`src/rtl/range_enqueuer.sv`:
```
`default_nettype none
// ============================================================================
// Module      : range_enqueuer
// Description : Reads a small header block once over AXI (numV and a per-task
//               enqueue limit), then for each continuation task splits the
//               index range [start, end) into child tasks and, when work
//               remains, re-enqueues a continuation starting at end.
//               Optional feature macro: RANGE_ENQ_STATS_EN adds a saturating
//               count of enqueued tasks on port stat_enq_count.
// Revision    : 1.0 - initial release
// ============================================================================
module range_enqueuer #(
  parameter int LIMIT_W      = 7,
  parameter int HDR_LAST_IDX = 9,
  parameter int NUMV_IDX     = 1,
  parameter int LIMIT_IDX    = 9,
  parameter int CONT_TTYPE   = 0,
  parameter int CHILD_TTYPE  = 1,
  parameter int TS_INC       = 0,
  parameter int OBJ_SHIFT    = 4,
  parameter int TS_W         = 32,
  parameter int OBJ_W        = 32,
  parameter int TTYPE_W      = 4,
  // Task word layout {args[31:0], ttype, object, ts}; keep derived.
  parameter int TQ_WIDTH     = 32 + TTYPE_W + OBJ_W + TS_W
) (
  input  logic                ap_clk,
  input  logic                ap_rst,
  input  logic                ap_start,
  output logic                ap_done,
  output logic                ap_idle,
  output logic                ap_ready,
  input  logic [TQ_WIDTH-1:0] task_in,
  output logic [TQ_WIDTH-1:0] task_out_V_TDATA,
  output logic                task_out_V_TVALID,
  input  logic                task_out_V_TREADY,
  output logic                m_axi_l1_V_ARVALID,
  output logic [31:0]         m_axi_l1_V_ARADDR,
  output logic [7:0]          m_axi_l1_V_ARLEN,
  output logic [2:0]          m_axi_l1_V_ARSIZE,
  input  logic                m_axi_l1_V_ARREADY,
  input  logic                m_axi_l1_V_RVALID,
  input  logic [31:0]         m_axi_l1_V_RDATA,
  input  logic                m_axi_l1_V_RLAST,
  output logic                m_axi_l1_V_RREADY,
  output logic [31:0]         ap_state
`ifdef RANGE_ENQ_STATS_EN
  ,
  output logic [31:0]         stat_enq_count
`endif
);

  localparam int ARGS_LSB = TS_W + OBJ_W + TTYPE_W;
  localparam int TT_LSB   = TS_W + OBJ_W;
  localparam logic [7:0]         NUMV_B  = 8'(NUMV_IDX);
  localparam logic [7:0]         LIMIT_B = 8'(LIMIT_IDX);
  localparam logic [TTYPE_W-1:0] CONT_T  = TTYPE_W'(CONT_TTYPE);
  localparam logic [TTYPE_W-1:0] CHILD_T = TTYPE_W'(CHILD_TTYPE);

  typedef enum logic [2:0] {
    S_IDLE      = 3'd0,
    S_READ_HDR  = 3'd1,
    S_WAIT_HDR  = 3'd2,
    S_DISPATCH  = 3'd3,
    S_ENQ_CONT  = 3'd4,
    S_ENQ_CHILD = 3'd5,
    S_FINISH    = 3'd6
  } state_t;

  state_t               state;
  logic                 initialized;
  logic [7:0]           beat_cnt;
  logic [31:0]          num_v;
  logic [LIMIT_W-1:0]   limit_q;
  logic [31:0]          start_q;
  logic [TTYPE_W-1:0]   ttype_q;
  logic [TS_W-1:0]      ts_q;
  logic [31:0]          cursor;

  // The incoming object field is replaced in every emitted task.
  logic unused_obj;
  assign unused_obj = ^task_in[TS_W +: OBJ_W];

  function automatic logic [TQ_WIDTH-1:0] pack_task(
    input logic [31:0]        args,
    input logic [TTYPE_W-1:0] ttype,
    input logic [OBJ_W-1:0]   obj,
    input logic [TS_W-1:0]    ts
  );
    return {args, ttype, obj, ts};
  endfunction

  // Range end = min(start + max(limit,1), numV), in 33 bits so it never wraps.
  logic [LIMIT_W-1:0] lim_eff;
  logic [32:0]        range_sum;
  logic [31:0]        end_w;
  logic               cont_needed;
  logic [31:0]        cursor_nxt;
  logic [OBJ_W-1:0]   cont_obj;
  logic [TS_W-1:0]    child_ts;

  assign lim_eff     = (limit_q == '0) ? LIMIT_W'(1) : limit_q;
  assign range_sum   = {1'b0, start_q} + 33'(lim_eff);
  assign end_w       = (range_sum < {1'b0, num_v}) ? range_sum[31:0] : num_v;
  assign cont_needed = (end_w < num_v);
  assign cursor_nxt  = cursor + 32'd1;
  assign cont_obj    = OBJ_W'(start_q) << OBJ_SHIFT;
  assign child_ts    = ts_q + TS_W'(TS_INC);

  assign m_axi_l1_V_ARADDR = 32'd0;
  assign m_axi_l1_V_ARLEN  = 8'(HDR_LAST_IDX);
  assign m_axi_l1_V_ARSIZE = 3'b010;
  assign ap_idle           = (state == S_IDLE);
  assign ap_ready          = (state == S_IDLE);
  assign ap_state          = {29'd0, state};

  // Control FSM: header fetch, continuation then child enqueue, done pulse.
  always_ff @(posedge ap_clk or posedge ap_rst) begin
    if (ap_rst) begin
      state              <= S_IDLE;
      initialized        <= 1'b0;
      beat_cnt           <= 8'd0;
      cursor             <= 32'd0;
      num_v              <= 32'd0;
      limit_q            <= '0;
      start_q            <= 32'd0;
      ttype_q            <= '0;
      ts_q               <= '0;
      task_out_V_TVALID  <= 1'b0;
      task_out_V_TDATA   <= '0;
      m_axi_l1_V_ARVALID <= 1'b0;
      m_axi_l1_V_RREADY  <= 1'b0;
      ap_done            <= 1'b0;
    end else begin
      case (state)
        S_IDLE: begin
          if (ap_start) begin
            start_q <= task_in[ARGS_LSB +: 32];
            ttype_q <= task_in[TT_LSB +: TTYPE_W];
            ts_q    <= task_in[TS_W-1:0];
            if (initialized) begin
              state <= S_DISPATCH;
            end else begin
              m_axi_l1_V_ARVALID <= 1'b1;
              state              <= S_READ_HDR;
            end
          end
        end
        S_READ_HDR: begin
          if (m_axi_l1_V_ARREADY) begin
            m_axi_l1_V_ARVALID <= 1'b0;
            m_axi_l1_V_RREADY  <= 1'b1;
            beat_cnt           <= 8'd0;
            state              <= S_WAIT_HDR;
          end
        end
        S_WAIT_HDR: begin
          if (m_axi_l1_V_RVALID) begin
            beat_cnt <= beat_cnt + 8'd1;
            if (beat_cnt == NUMV_B)  num_v   <= m_axi_l1_V_RDATA;
            if (beat_cnt == LIMIT_B) limit_q <= m_axi_l1_V_RDATA[LIMIT_W-1:0];
            if (m_axi_l1_V_RLAST) begin
              m_axi_l1_V_RREADY <= 1'b0;
              initialized       <= 1'b1;
              state             <= S_DISPATCH;
            end
          end
        end
        S_DISPATCH: begin
          cursor <= start_q;
          if (ttype_q == CONT_T) begin
            state <= S_ENQ_CONT;
            if (cont_needed) begin
              task_out_V_TVALID <= 1'b1;
              task_out_V_TDATA  <= pack_task(end_w, CONT_T, cont_obj, ts_q);
            end
          end else begin
            ap_done <= 1'b1;
            state   <= S_FINISH;
          end
        end
        S_ENQ_CONT: begin
          // Leave once the continuation (if any) is accepted; preload child 0.
          if (!task_out_V_TVALID || task_out_V_TREADY) begin
            state <= S_ENQ_CHILD;
            if (cursor < end_w) begin
              task_out_V_TVALID <= 1'b1;
              task_out_V_TDATA  <= pack_task(32'd0, CHILD_T, OBJ_W'(cursor), child_ts);
            end else begin
              task_out_V_TVALID <= 1'b0;
            end
          end
        end
        S_ENQ_CHILD: begin
          if (!task_out_V_TVALID) begin
            ap_done <= 1'b1;
            state   <= S_FINISH;
          end else if (task_out_V_TREADY) begin
            cursor <= cursor_nxt;
            if (cursor_nxt < end_w) begin
              task_out_V_TDATA <= pack_task(32'd0, CHILD_T, OBJ_W'(cursor_nxt), child_ts);
            end else begin
              task_out_V_TVALID <= 1'b0;
              ap_done           <= 1'b1;
              state             <= S_FINISH;
            end
          end
        end
        S_FINISH: begin
          ap_done <= 1'b0;
          state   <= S_IDLE;
        end
        default: begin
          state <= S_IDLE;
        end
      endcase
    end
  end

`ifdef RANGE_ENQ_STATS_EN
  // Saturating count of accepted output tasks.
  always_ff @(posedge ap_clk or posedge ap_rst) begin
    if (ap_rst) begin
      stat_enq_count <= 32'd0;
    end else if (task_out_V_TVALID && task_out_V_TREADY && (stat_enq_count != 32'hFFFF_FFFF)) begin
      stat_enq_count <= stat_enq_count + 32'd1;
    end
  end
`endif

endmodule
`default_nettype wire

```
`config.mk`:
```
export PLATFORM = ihp-sg13g2
export DESIGN_NAME = range_enqueuer
export DESIGN_NICKNAME = d
export VERILOG_FILES = /design/src/rtl/range_enqueuer.sv
export SDC_FILE = /design/constraint.sdc
export NUM_CORES = 1
export LEC_CHECK = 0
export CORE_MARGIN = 25
export CORE_UTILIZATION = 50
export DETAILED_ROUTE_END_ITERATION = 12
export DONT_BUFFER_PORTS = 1
export PLACE_DENSITY_LB_ADDON = 0.2
export SLEW_MARGIN = 25
export SYNTH_ARGS = -nofsm -noshare
export SYNTH_HDL_FRONTEND = slang
export SYNTH_SLANG_ARGS = --single-unit
```
`constraint.sdc`:
```
create_clock -name ap_clk -period 9.8 [get_ports ap_clk]
set_input_delay 0.98 -clock ap_clk [delete_from_list [all_inputs] [get_ports ap_clk]]
set_output_delay 0.98 -clock ap_clk [all_outputs]
set_load 0.02 [all_outputs]
```
==> results of run 1 <==
==> final cells by class <==
cell class              count  area share
clock buffers              41      0.0502
clock inverters             1    0.000328
inverters                  97      0.0159
multi-input cells        1497       0.505
flip-flops and latches    252       0.372
tie cells                  75      0.0164
repair buffers            183      0.0401
==> cells by family after synthesis <==
logic type,synth area share
AND/OR/NAND/NOR,0.179
flip-flops,0.374
XOR/XNOR,0.0488
buffers and inverters,0.119
AO/OA/AOI/OAI,0.150
other,0.000440
multiplexers,0.129
==> critical path, delay by kind of cell, from the launching register on <==
family	cells	cell delay, ps
flip-flops	1	240
AO/OA/AOI/OAI	12	2290
multiplexers	2	470
buffers and inverters	12	2760
AND/OR/NAND/NOR	5	690
==> through the flow <==
stage | total power, µW | cell area [µm²]
final | 5360 | 33100
after global routing | 5670 | 33100
after CTS | 5350 | 33100
after detailed placement | 4490 | 31500
after global placement | 4450 | 31500
after floorplan | 4180 | 33500
==> sequential cells by signal, summed over array words and instances, names as in the netlist <==
register and flops:
cursor 32, num_v 32, ttype_q 4, task_out_V_TDATA 97, start_q 32, limit_q 7
task_out_V_TVALID 1, ts_q 32, beat_cnt 8, m_axi_l1_V_RREADY 1, initialized 1, m_axi_l1_V_ARVALID 1
ap_done 1, state 3
==> power groups by stage <==
stage,sequential [µW],combinational (µW),clock (µW)
final,2350,2160,847
after global routing,2410,2370,892
after CTS,2360,2130,855
after detailed placement,2370,2120,0
after global placement,2360,2080,0
after floorplan,2160,2020,0
==> cell usage in the layout (no fill, tap or decap), types with 30 or more instances in the layout <==
cell type,Yosys,final
tielo,1,72
nand2_1,180,180
nand4_1,30,30
nand3_1,59,59
nor2_1,148,148
dfrbpq_1,252,252
a22oi_1,74,74
a21oi_1,92,92
inv_1,97,97
and2_1,47,47
o21ai_1,216,216
xnor2_1,97,97
a221oi_1,31,31
mux2_1,234,234
nor3_1,45,45
buf_1,244,183
a21o_1,63,63
buf_16,6,32
or2_1,32,32
==> routing by layer <==
metal | share of wire | vias to the layer above | wire length [µm] | global-route usage
Metal3 | 0.46 | 472 | 34500 | 0.167
Metal2 | 0.49 | 7150 | 36500 | 0.240
Metal5 | 0 | - | 0 | 0
Metal1 | - | 7443 | - | -
Metal4 | 0.044 | 0 | 3230 | 0.00227
==> path summary, 6_finish.rpt <==
path / slack [ps] / depth (start not counted) / to
setup / recovery: 3200 / 31 / task_out_V_TDATA[24]$_DFFE_PP0P_
hold / removal: 300 / 1 / initialized$_DFFE_PP0P_
min in group asynchronous: 920 / 1 / task_out_V_TDATA[20]$_DFFE_PP0P_
max in group asynchronous: 7040 / 8 / start_q[1]$_DFFE_PP0P_
hold reg to reg: 300 / 1 / initialized$_DFFE_PP0P_
setup reg to reg: 3200 / 31 / task_out_V_TDATA[24]$_DFFE_PP0P_
==> results.ini, run 1 <==
[logic_synthesis]
synth.area.top_cells = dfrbpq_1 (37%), mux2_1 (13%), o21ai_1 (5.9%)
yosysSeqAreaShare = 0.374
synth_cell_types = 38
syn-instance-count = 2188
syn-cell-area_um2 = 33000
synth_common_cells = dfrbpq_1 (252), buf_1 (244), mux2_1 (234)
yosysMostFrequentCell = dfrbpq_1
syn_area_per_cell_um2 = 15.1
synth.largest_area_cell = dfrbpq_1
synth_ff_type = dfrbpq_1
ys_ff_latch = 252
yosys_warnings = 1
synth_top_area_frac = 0.374

[cells_and_area]
seqCellArea_um2 = 12300
multi_input_area_um2 = 16700
finalNetCount = 2286
diodes = 0
drive_above_1_share = 0.0294
final_core_utilization = 0.511
final_cell_count_no_fill = 2146
area.growth.synth_to_final_pct = 0.456
nFillCells = 3675

[clock_network]
cts_tree = done
cts_buffers = 41
hold_buffers = 0
clkTransAtPathRegs_ps = 30
clk_latency_ps = 310
cts_sinks = 252
clk_path_buf_depth = 3
postCtsSetupBuffers = 0
htreeDepth = 3
root_buffer = buf_8
postCtsResizedCells = 0

[worst_setup_path]
rr_startpoint = limit_q[6]$_DFFE_PP0P_
crit_start = limit_q[6]$_DFFE_PP0P_
cp_max_fo = 8
cp.required_ps = 9980
cpMostUsedCell = buf_1
cp_data_arrival_time_ps = 6780
critPathLaunchType = flop
path_class = flop to flop
slowest_stage = o21ai_1
critPathCaptureType = flop
critPathMaxStageDelay_ps = 530

[power]
p_seq_frac = 0.439
p_switching_uw = 1900
vdd_drop_max_v = 0.00190
p_sw_frac = 0.355
p_int_uw = 3450
p_leak_uw = 2.16
power.share.clock = 0.158
p_comb_frac = 0.402
p_per_area_nw_per_um2 = 162

[job]
cap_viol_max_count = 0

[die]
initial_utilization = 0.508
io_pins = 320
num_rows = 67
die_area_um2 = 94200
coreArea_um2 = 64900
nWellTaps = 0
fp.dieW_um = 307
fp.dieH_um = 307

[timing]
setup-violations-final = 0
slew_headroom = 0.701
setup_ws_ps = 3200
drv_fanout = 0
fmax_mhz = 152
slew_viol_final = 0
hold_violations = 0
worstMarginPinSlew_ps = 750
tns_ps = 0
period_share = 0.673
min_period_ps = 6600
grt_setup_unrepaired = false
hold_slack_ps = 302
skew_ps = 17.7

[route]
firstDrtPassIters = 5
initialDrtViolationCount = 854
vias = 15100
wirelength_um = 74200
viasPerCell = 7.02
wl_per_cell_um = 34.6
drc = 0
postRouteAntennaNets = 0

[place]
place.gp.congestion = 0.544
placedCellCount = 2104
io_buffers = 0
post-dp-hpwl_um = 60300
place_ws_ps = 3220

[outcome]
status = finished, final reports clean

[global_routing]
grt_max_degree = 9
antenna_found_initial = 0
grt_pass1_vias = 14900
grt_overflow = 0
grt_pass1_wl_um = 110000
track_usage = 0.101

[min_path]
min_path_type = flop to flop
hold_start = initialized$_DFFE_PP0P_

No activity file was read; power rests on OpenSTA's default activity.
==> run 2, diff against run 1 <==
==> constraint.sdc (replaced) <==
create_clock -name ap_clk -period 6.75 [get_ports ap_clk]
set_input_delay 0.675 -clock ap_clk [delete_from_list [all_inputs] [get_ports ap_clk]]
set_output_delay 0.675 -clock ap_clk [all_outputs]
set_load 0.02 [all_outputs]
==> results.ini, run 2 (synthesis results as in run 1) <==
[min_path]
min_path_type = flop to flop

[die]
fp.dieH_um = 307
die_area_um2 = 94200
io_pins = 320
initial_utilization = 0.508
num_rows = 67
nWellTaps = 0
fp.dieW_um = 307
coreArea_um2 = 64900

[clock_network]
postCtsResizedCells = 0
cts_sinks = 252
htreeDepth = 3
clk_latency_ps = 310
cts_tree = done
clk_path_buf_depth = 3
postCtsSetupBuffers = 0
cts_buffers = 41
hold_buffers = 0
clkTransAtPathRegs_ps = 30
root_buffer = buf_8

[route]
postRouteAntennaNets = 0
viasPerCell = 6.94
wirelength_um = 74200
vias = 15000
wl_per_cell_um = 34.4
drc = 0
firstDrtPassIters = 5
initialDrtViolationCount = 914

[job]
cap_viol_max_count = 0

[cells_and_area]
drive_above_1_share = 0.0316
top_register = task_out_V_TDATA
largest_reg_flops = 97
nFillCells = 3704
finalNetCount = 2294
area.growth.synth_to_final_pct = 0.704
final_core_utilization = 0.512
final_cell_mix = dfrbpq_1 (252), mux2_1 (234), o21ai_1 (216), buf_1 (186), nand2_1 (180)
final_cell_count_no_fill = 2154
final_common_cell = dfrbpq_1
diodes = 0

[place]
io_buffers = 0
placedCellCount = 2112
post-dp-hpwl_um = 59700
place.gp.congestion = 0.546

[worst_setup_path]
rr_startpoint = limit_q[2]$_DFFE_PP0P_
critPathCaptureType = flop
crit_start = limit_q[2]$_DFFE_PP0P_
r2r_slack_ps = 1050
r2r_end = task_out_V_TDATA[76]$_DFFE_PP0P_
path_class = flop to flop
cp.required_ps = 6930
cp-endpoint = task_out_V_TDATA[76]$_DFFE_PP0P_
cp_max_fo = 8
critPathLaunchType = flop
cp_data_arrival_time_ps = 5880
worst_r2r_path_depth = 27

[global_routing]
antenna_found_initial = 0
grt_overflow = 0
grt_pass1_wl_um = 109000
grt_max_degree = 9
grt_pass1_vias = 14900
track_usage = 0.100

[timing]
min_period_ps = 5700
hold_violations = 0
slew_headroom = 0.680
drv_fanout = 0
skew_ps = 18.6
grt_setup_unrepaired = false
slew_viol_final = 0
period_share = 0.845
fmax_mhz = 175
hold_slack_ps = 312
worstMarginPinSlew_ps = 803
tns_ps = 0
setup-violations-final = 0

[power]
p_per_area_nw_per_um2 = 234
p_leak_uw = 2.15
vdd_drop_max_v = 0.00410

[outcome]
status = finished, final reports clean

## run 2: cell count changes in the layout (fill, tap and decap cells not counted)
| cell | delta |
|---|---|
| buf_1 | +3 |
| buf_8 | +1 |
| buf_2 | +4 |
## run 2: worst min-delay path by stage
stage	from	to	slack, ps	cells after the start
finish	ts_q[20]$_DFFE_PP0P_	task_out_V_TDATA[20]$_DFFE_PP0P_	310	1
global route	initialized$_DFFE_PP0P_	initialized$_DFFE_PP0P_	320	1
CTS	initialized$_DFFE_PP0P_	initialized$_DFFE_PP0P_	310	1
detailed placement	initialized$_DFFE_PP0P_	initialized$_DFFE_PP0P_	300	1
global placement	beat_cnt[3]$_DFFE_PP0P_	beat_cnt[3]$_DFFE_PP0P_	290	2
floorplan	initialized$_DFFE_PP0P_	initialized$_DFFE_PP0P_	270	1
## run 2: cell type report
cell class                      instances  area [µm²]  area share
Clock buffer                           41        1660      0.0501
Clock inverter                          1        10.9    0.000328
Inverter                               97         528      0.0159
Multi-Input combinational cell       1497       16700       0.503
Sequential cell                       252       12300       0.372
Tie cell                               75         544      0.0164
Timing Repair Buffer                  191        1410      0.0424
## run 2: power breakdown
| group | switching [µW] | internal (µW) |
|---|---|---|
| Sequential | 555 | 2860 |
| Clock | 439 | 787 |
| Combinational | 1760 | 1380 |
## run 2: critical path, stage by stage, from the launching register on
cell and delay (ps):
dfrbpq_1 280, inv_1 170, and3_1 110, o21ai_1 590, buf_1 310, a21o_1 170, buf_1 190, nor2_2 100
xnor2_1 170, nor2_1 70, or4_1 230, or2_1 140, a22oi_1 400, buf_1 330, buf_1 240, mux2_1 250
a221oi_1 220, o21ai_1 150, a221oi_1 180, o21ai_1 140, a221oi_1 220, or2_1 140, o21ai_1 100, buf_8 120
buf_2 120, buf_1 130, buf_1 150, a21o_1 150
## run 2: stage by stage
stage | cell area [µm²] | total power (µW) | setup WS, ps
after global placement | 31600 | 6460 | 1200
final | 33200 | 7780 | 1050
after CTS | 33200 | 7770 | 1070
after global routing | 33200 | 8240 | 597
after floorplan | 33500 | 6070 | 1610
after detailed placement | 31600 | 6520 | 1110
## run 2: layer usage
| layer | GRT usage | wire length (µm) | vias to the layer above | part of all wire |
|---|---|---|---|---|
| Metal2 | 0.237 | 36400 | 6985 | 0.49 |
| Metal4 | 0.00404 | 3390 | 8 | 0.046 |
| Metal3 | 0.166 | 34300 | 506 | 0.46 |
| Metal5 | 0 | 109 | - | 0.0015 |
| Metal1 | - | - | 7456 | - |
==> run 3, diff against run 2 <==
==> constraint.sdc (replaced) <==
create_clock -name ap_clk -period 4.9 [get_ports ap_clk]
set_input_delay 0.49 -clock ap_clk [delete_from_list [all_inputs] [get_ports ap_clk]]
set_output_delay 0.49 -clock ap_clk [all_outputs]
set_load 0.02 [all_outputs]
==> results.ini, run 3 (synthesis results as in run 1) <==
[die]
nWellTaps = 0
num_rows = 67
coreArea_um2 = 64900
initial_utilization = 0.508
fp.dieW_um = 307
die_area_um2 = 94200
fp.dieH_um = 307
io_pins = 320

[worst_setup_path]
r2r_end = task_out_V_TDATA[47]$_DFFE_PP0P_
path_class = flop to flop
critPathCaptureType = flop
cp_max_fo = 8
worst_r2r_path_depth = 25
rr_startpoint = start_q[3]$_DFFE_PP0P_
critPathLaunchType = flop
cp.required_ps = 5090
r2r_slack_ps = 390
cp_data_arrival_time_ps = 4700

[global_routing]
grt_max_degree = 9
grt_overflow = 0
antenna_found_initial = 0
track_usage = 0.103
grt_pass1_vias = 15500
grt_pass1_wl_um = 112000

[route]
drc = 0
wl_per_cell_um = 33.4
wirelength_um = 75100
viasPerCell = 6.79
firstDrtPassIters = 6
vias = 15300
initialDrtViolationCount = 955
postRouteAntennaNets = 0

[timing]
setup_ws_ps = 388
slew_viol_final = 0
setup-violations-final = 0
hold_violations = 0
skew_ps = 16.5
slew_headroom = 0.699
worstMarginPinSlew_ps = 755
period_share = 0.921
grt_setup_unrepaired = false
min_period_ps = 4510
fmax_mhz = 222
tns_ps = 0
hold_slack_ps = 299
drv_fanout = 0

[place]
post-dp-hpwl_um = 61400
io_buffers = 0
place_ws_ps = 231
place.gp.congestion = 0.549

[cells_and_area]
top_register = task_out_V_TDATA
area.growth.synth_to_final_pct = 3.77
diodes = 0
largest_reg_flops = 97
final_cell_mix = dfrbpq_1 (252), buf_1 (238), mux2_1 (234), o21ai_1 (216), nand2_1 (180)
final_core_utilization = 0.527
final_common_cell = dfrbpq_1
finalNetCount = 2392
drive_above_1_share = 0.0515
nFillCells = 3646

[power]
p_leak_uw = 2.10
p_sw_frac = 0.354
p_switching_uw = 3970
p_comb_frac = 0.428
power.share.clock = 0.151
p_int_uw = 7240
p_per_area_nw_per_um2 = 327
vdd_drop_max_v = 0.00917
p_seq_frac = 0.421
power_uw = 11200

[clock_network]
cts_tree = done
clkTransAtPathRegs_ps = 30
root_buffer = buf_8
clk_path_buf_depth = 3
hold_buffers = 0
cts_buffers = 41
cts_sinks = 252
htreeDepth = 3
clk_latency_ps = 320

[min_path]
hold_end = limit_q[6]$_DFFE_PP0P_
hold_depth = 1
min_path_type = primary input to flop
hold_start = m_axi_l1_V_RDATA[6]

[job]
cap_viol_max_count = 0

[outcome]
status = finished, final reports clean

run 3: changes by cell type in the layout (fill, tap and decap cells not counted), moves of 2 or more:
| cell | delta |
|---|---|
| buf_1 | +52 |
| buf_16 | +2 |
| buf_2 | +30 |
| buf_4 | +7 |
| buf_8 | +7 |
run 3: worst max path at each step:
stage	start	endpoint	slack, ps	cells past startpoint
global route	start_q[8]$_DFFE_PP0P_	task_out_V_TDATA[69]$_DFFE_PP0P_	10	28
CTS	limit_q[0]$_DFFE_PP0P_	task_out_V_TDATA[47]$_DFFE_PP0P_	220	25
floorplan	start_q[15]$_DFFE_PP0P_	task_out_V_TDATA[68]$_DFFE_PP0P_	1370	29
detailed placement	limit_q[0]$_DFFE_PP0P_	task_out_V_TDATA[47]$_DFFE_PP0P_	230	25
global placement	limit_q[0]$_DFFE_PP0P_	task_out_V_TDATA[43]$_DFFE_PP0P_	380	25
finish	start_q[3]$_DFFE_PP0P_	task_out_V_TDATA[47]$_DFFE_PP0P_	390	25
run 3: power groups by stage:
stage	Combinational (µW)	Sequential [µW]	Clock [µW]
floorplan	4040	4300	0
global placement	4630	4750	0
detailed placement	4700	4760	0
CTS	4740	4740	1710
global route	5270	4830	1780
finish	4800	4720	1690
run 3: final cells by class:
cell class              instances  area [µm²]  area share
multi-input cells            1497       16700       0.489
flip-flops and latches        252       12300       0.361
repair buffers                289        2420      0.0706
clock buffers                  41        1660      0.0486
tie cells                      75         544      0.0159
inverters                      97         530      0.0155
clock inverters                 1        10.9    0.000318
run 3: layer usage:
layer | track usage | wire length (µm)
Metal4 | 0.00490 | 3340
Metal5 | 0 | 15
Metal2 | 0.242 | 37200
Metal3 | 0.170 | 34600
run 3: per-stage QoR:
stage	cells	area, µm²
final	2252	34200
after global routing	2252	34200
after CTS	2247	34200
after detailed placement	2205	32500
after global placement	2205	32500
after floorplan	2261	33500
run 3: timing repair:
item                                    CTS  global route
setup buffers                             0             5
endpoints found under the setup margin    0            94
gates resized for setup                   0             3
run 3: critical path: stages, from the launching register on:
cell and delay (ps):
dfrbpq_1 240, buf_1 170, a22oi_1 120, or2_1 160, and3_1 200, buf_2 190, a21oi_2 150, xor2_1 190
a221oi_1 140, or4_1 310, nor4_2 150, and4_1 220, a22oi_1 120, buf_8 130, buf_4 110, mux2_2 160
xnor2_1 120, nand3_1 180, nor4_2 260, nand2_2 100, nor4_2 200, nor3_1 70, o21ai_1 170, buf_4 210
buf_1 140, mux2_1 180
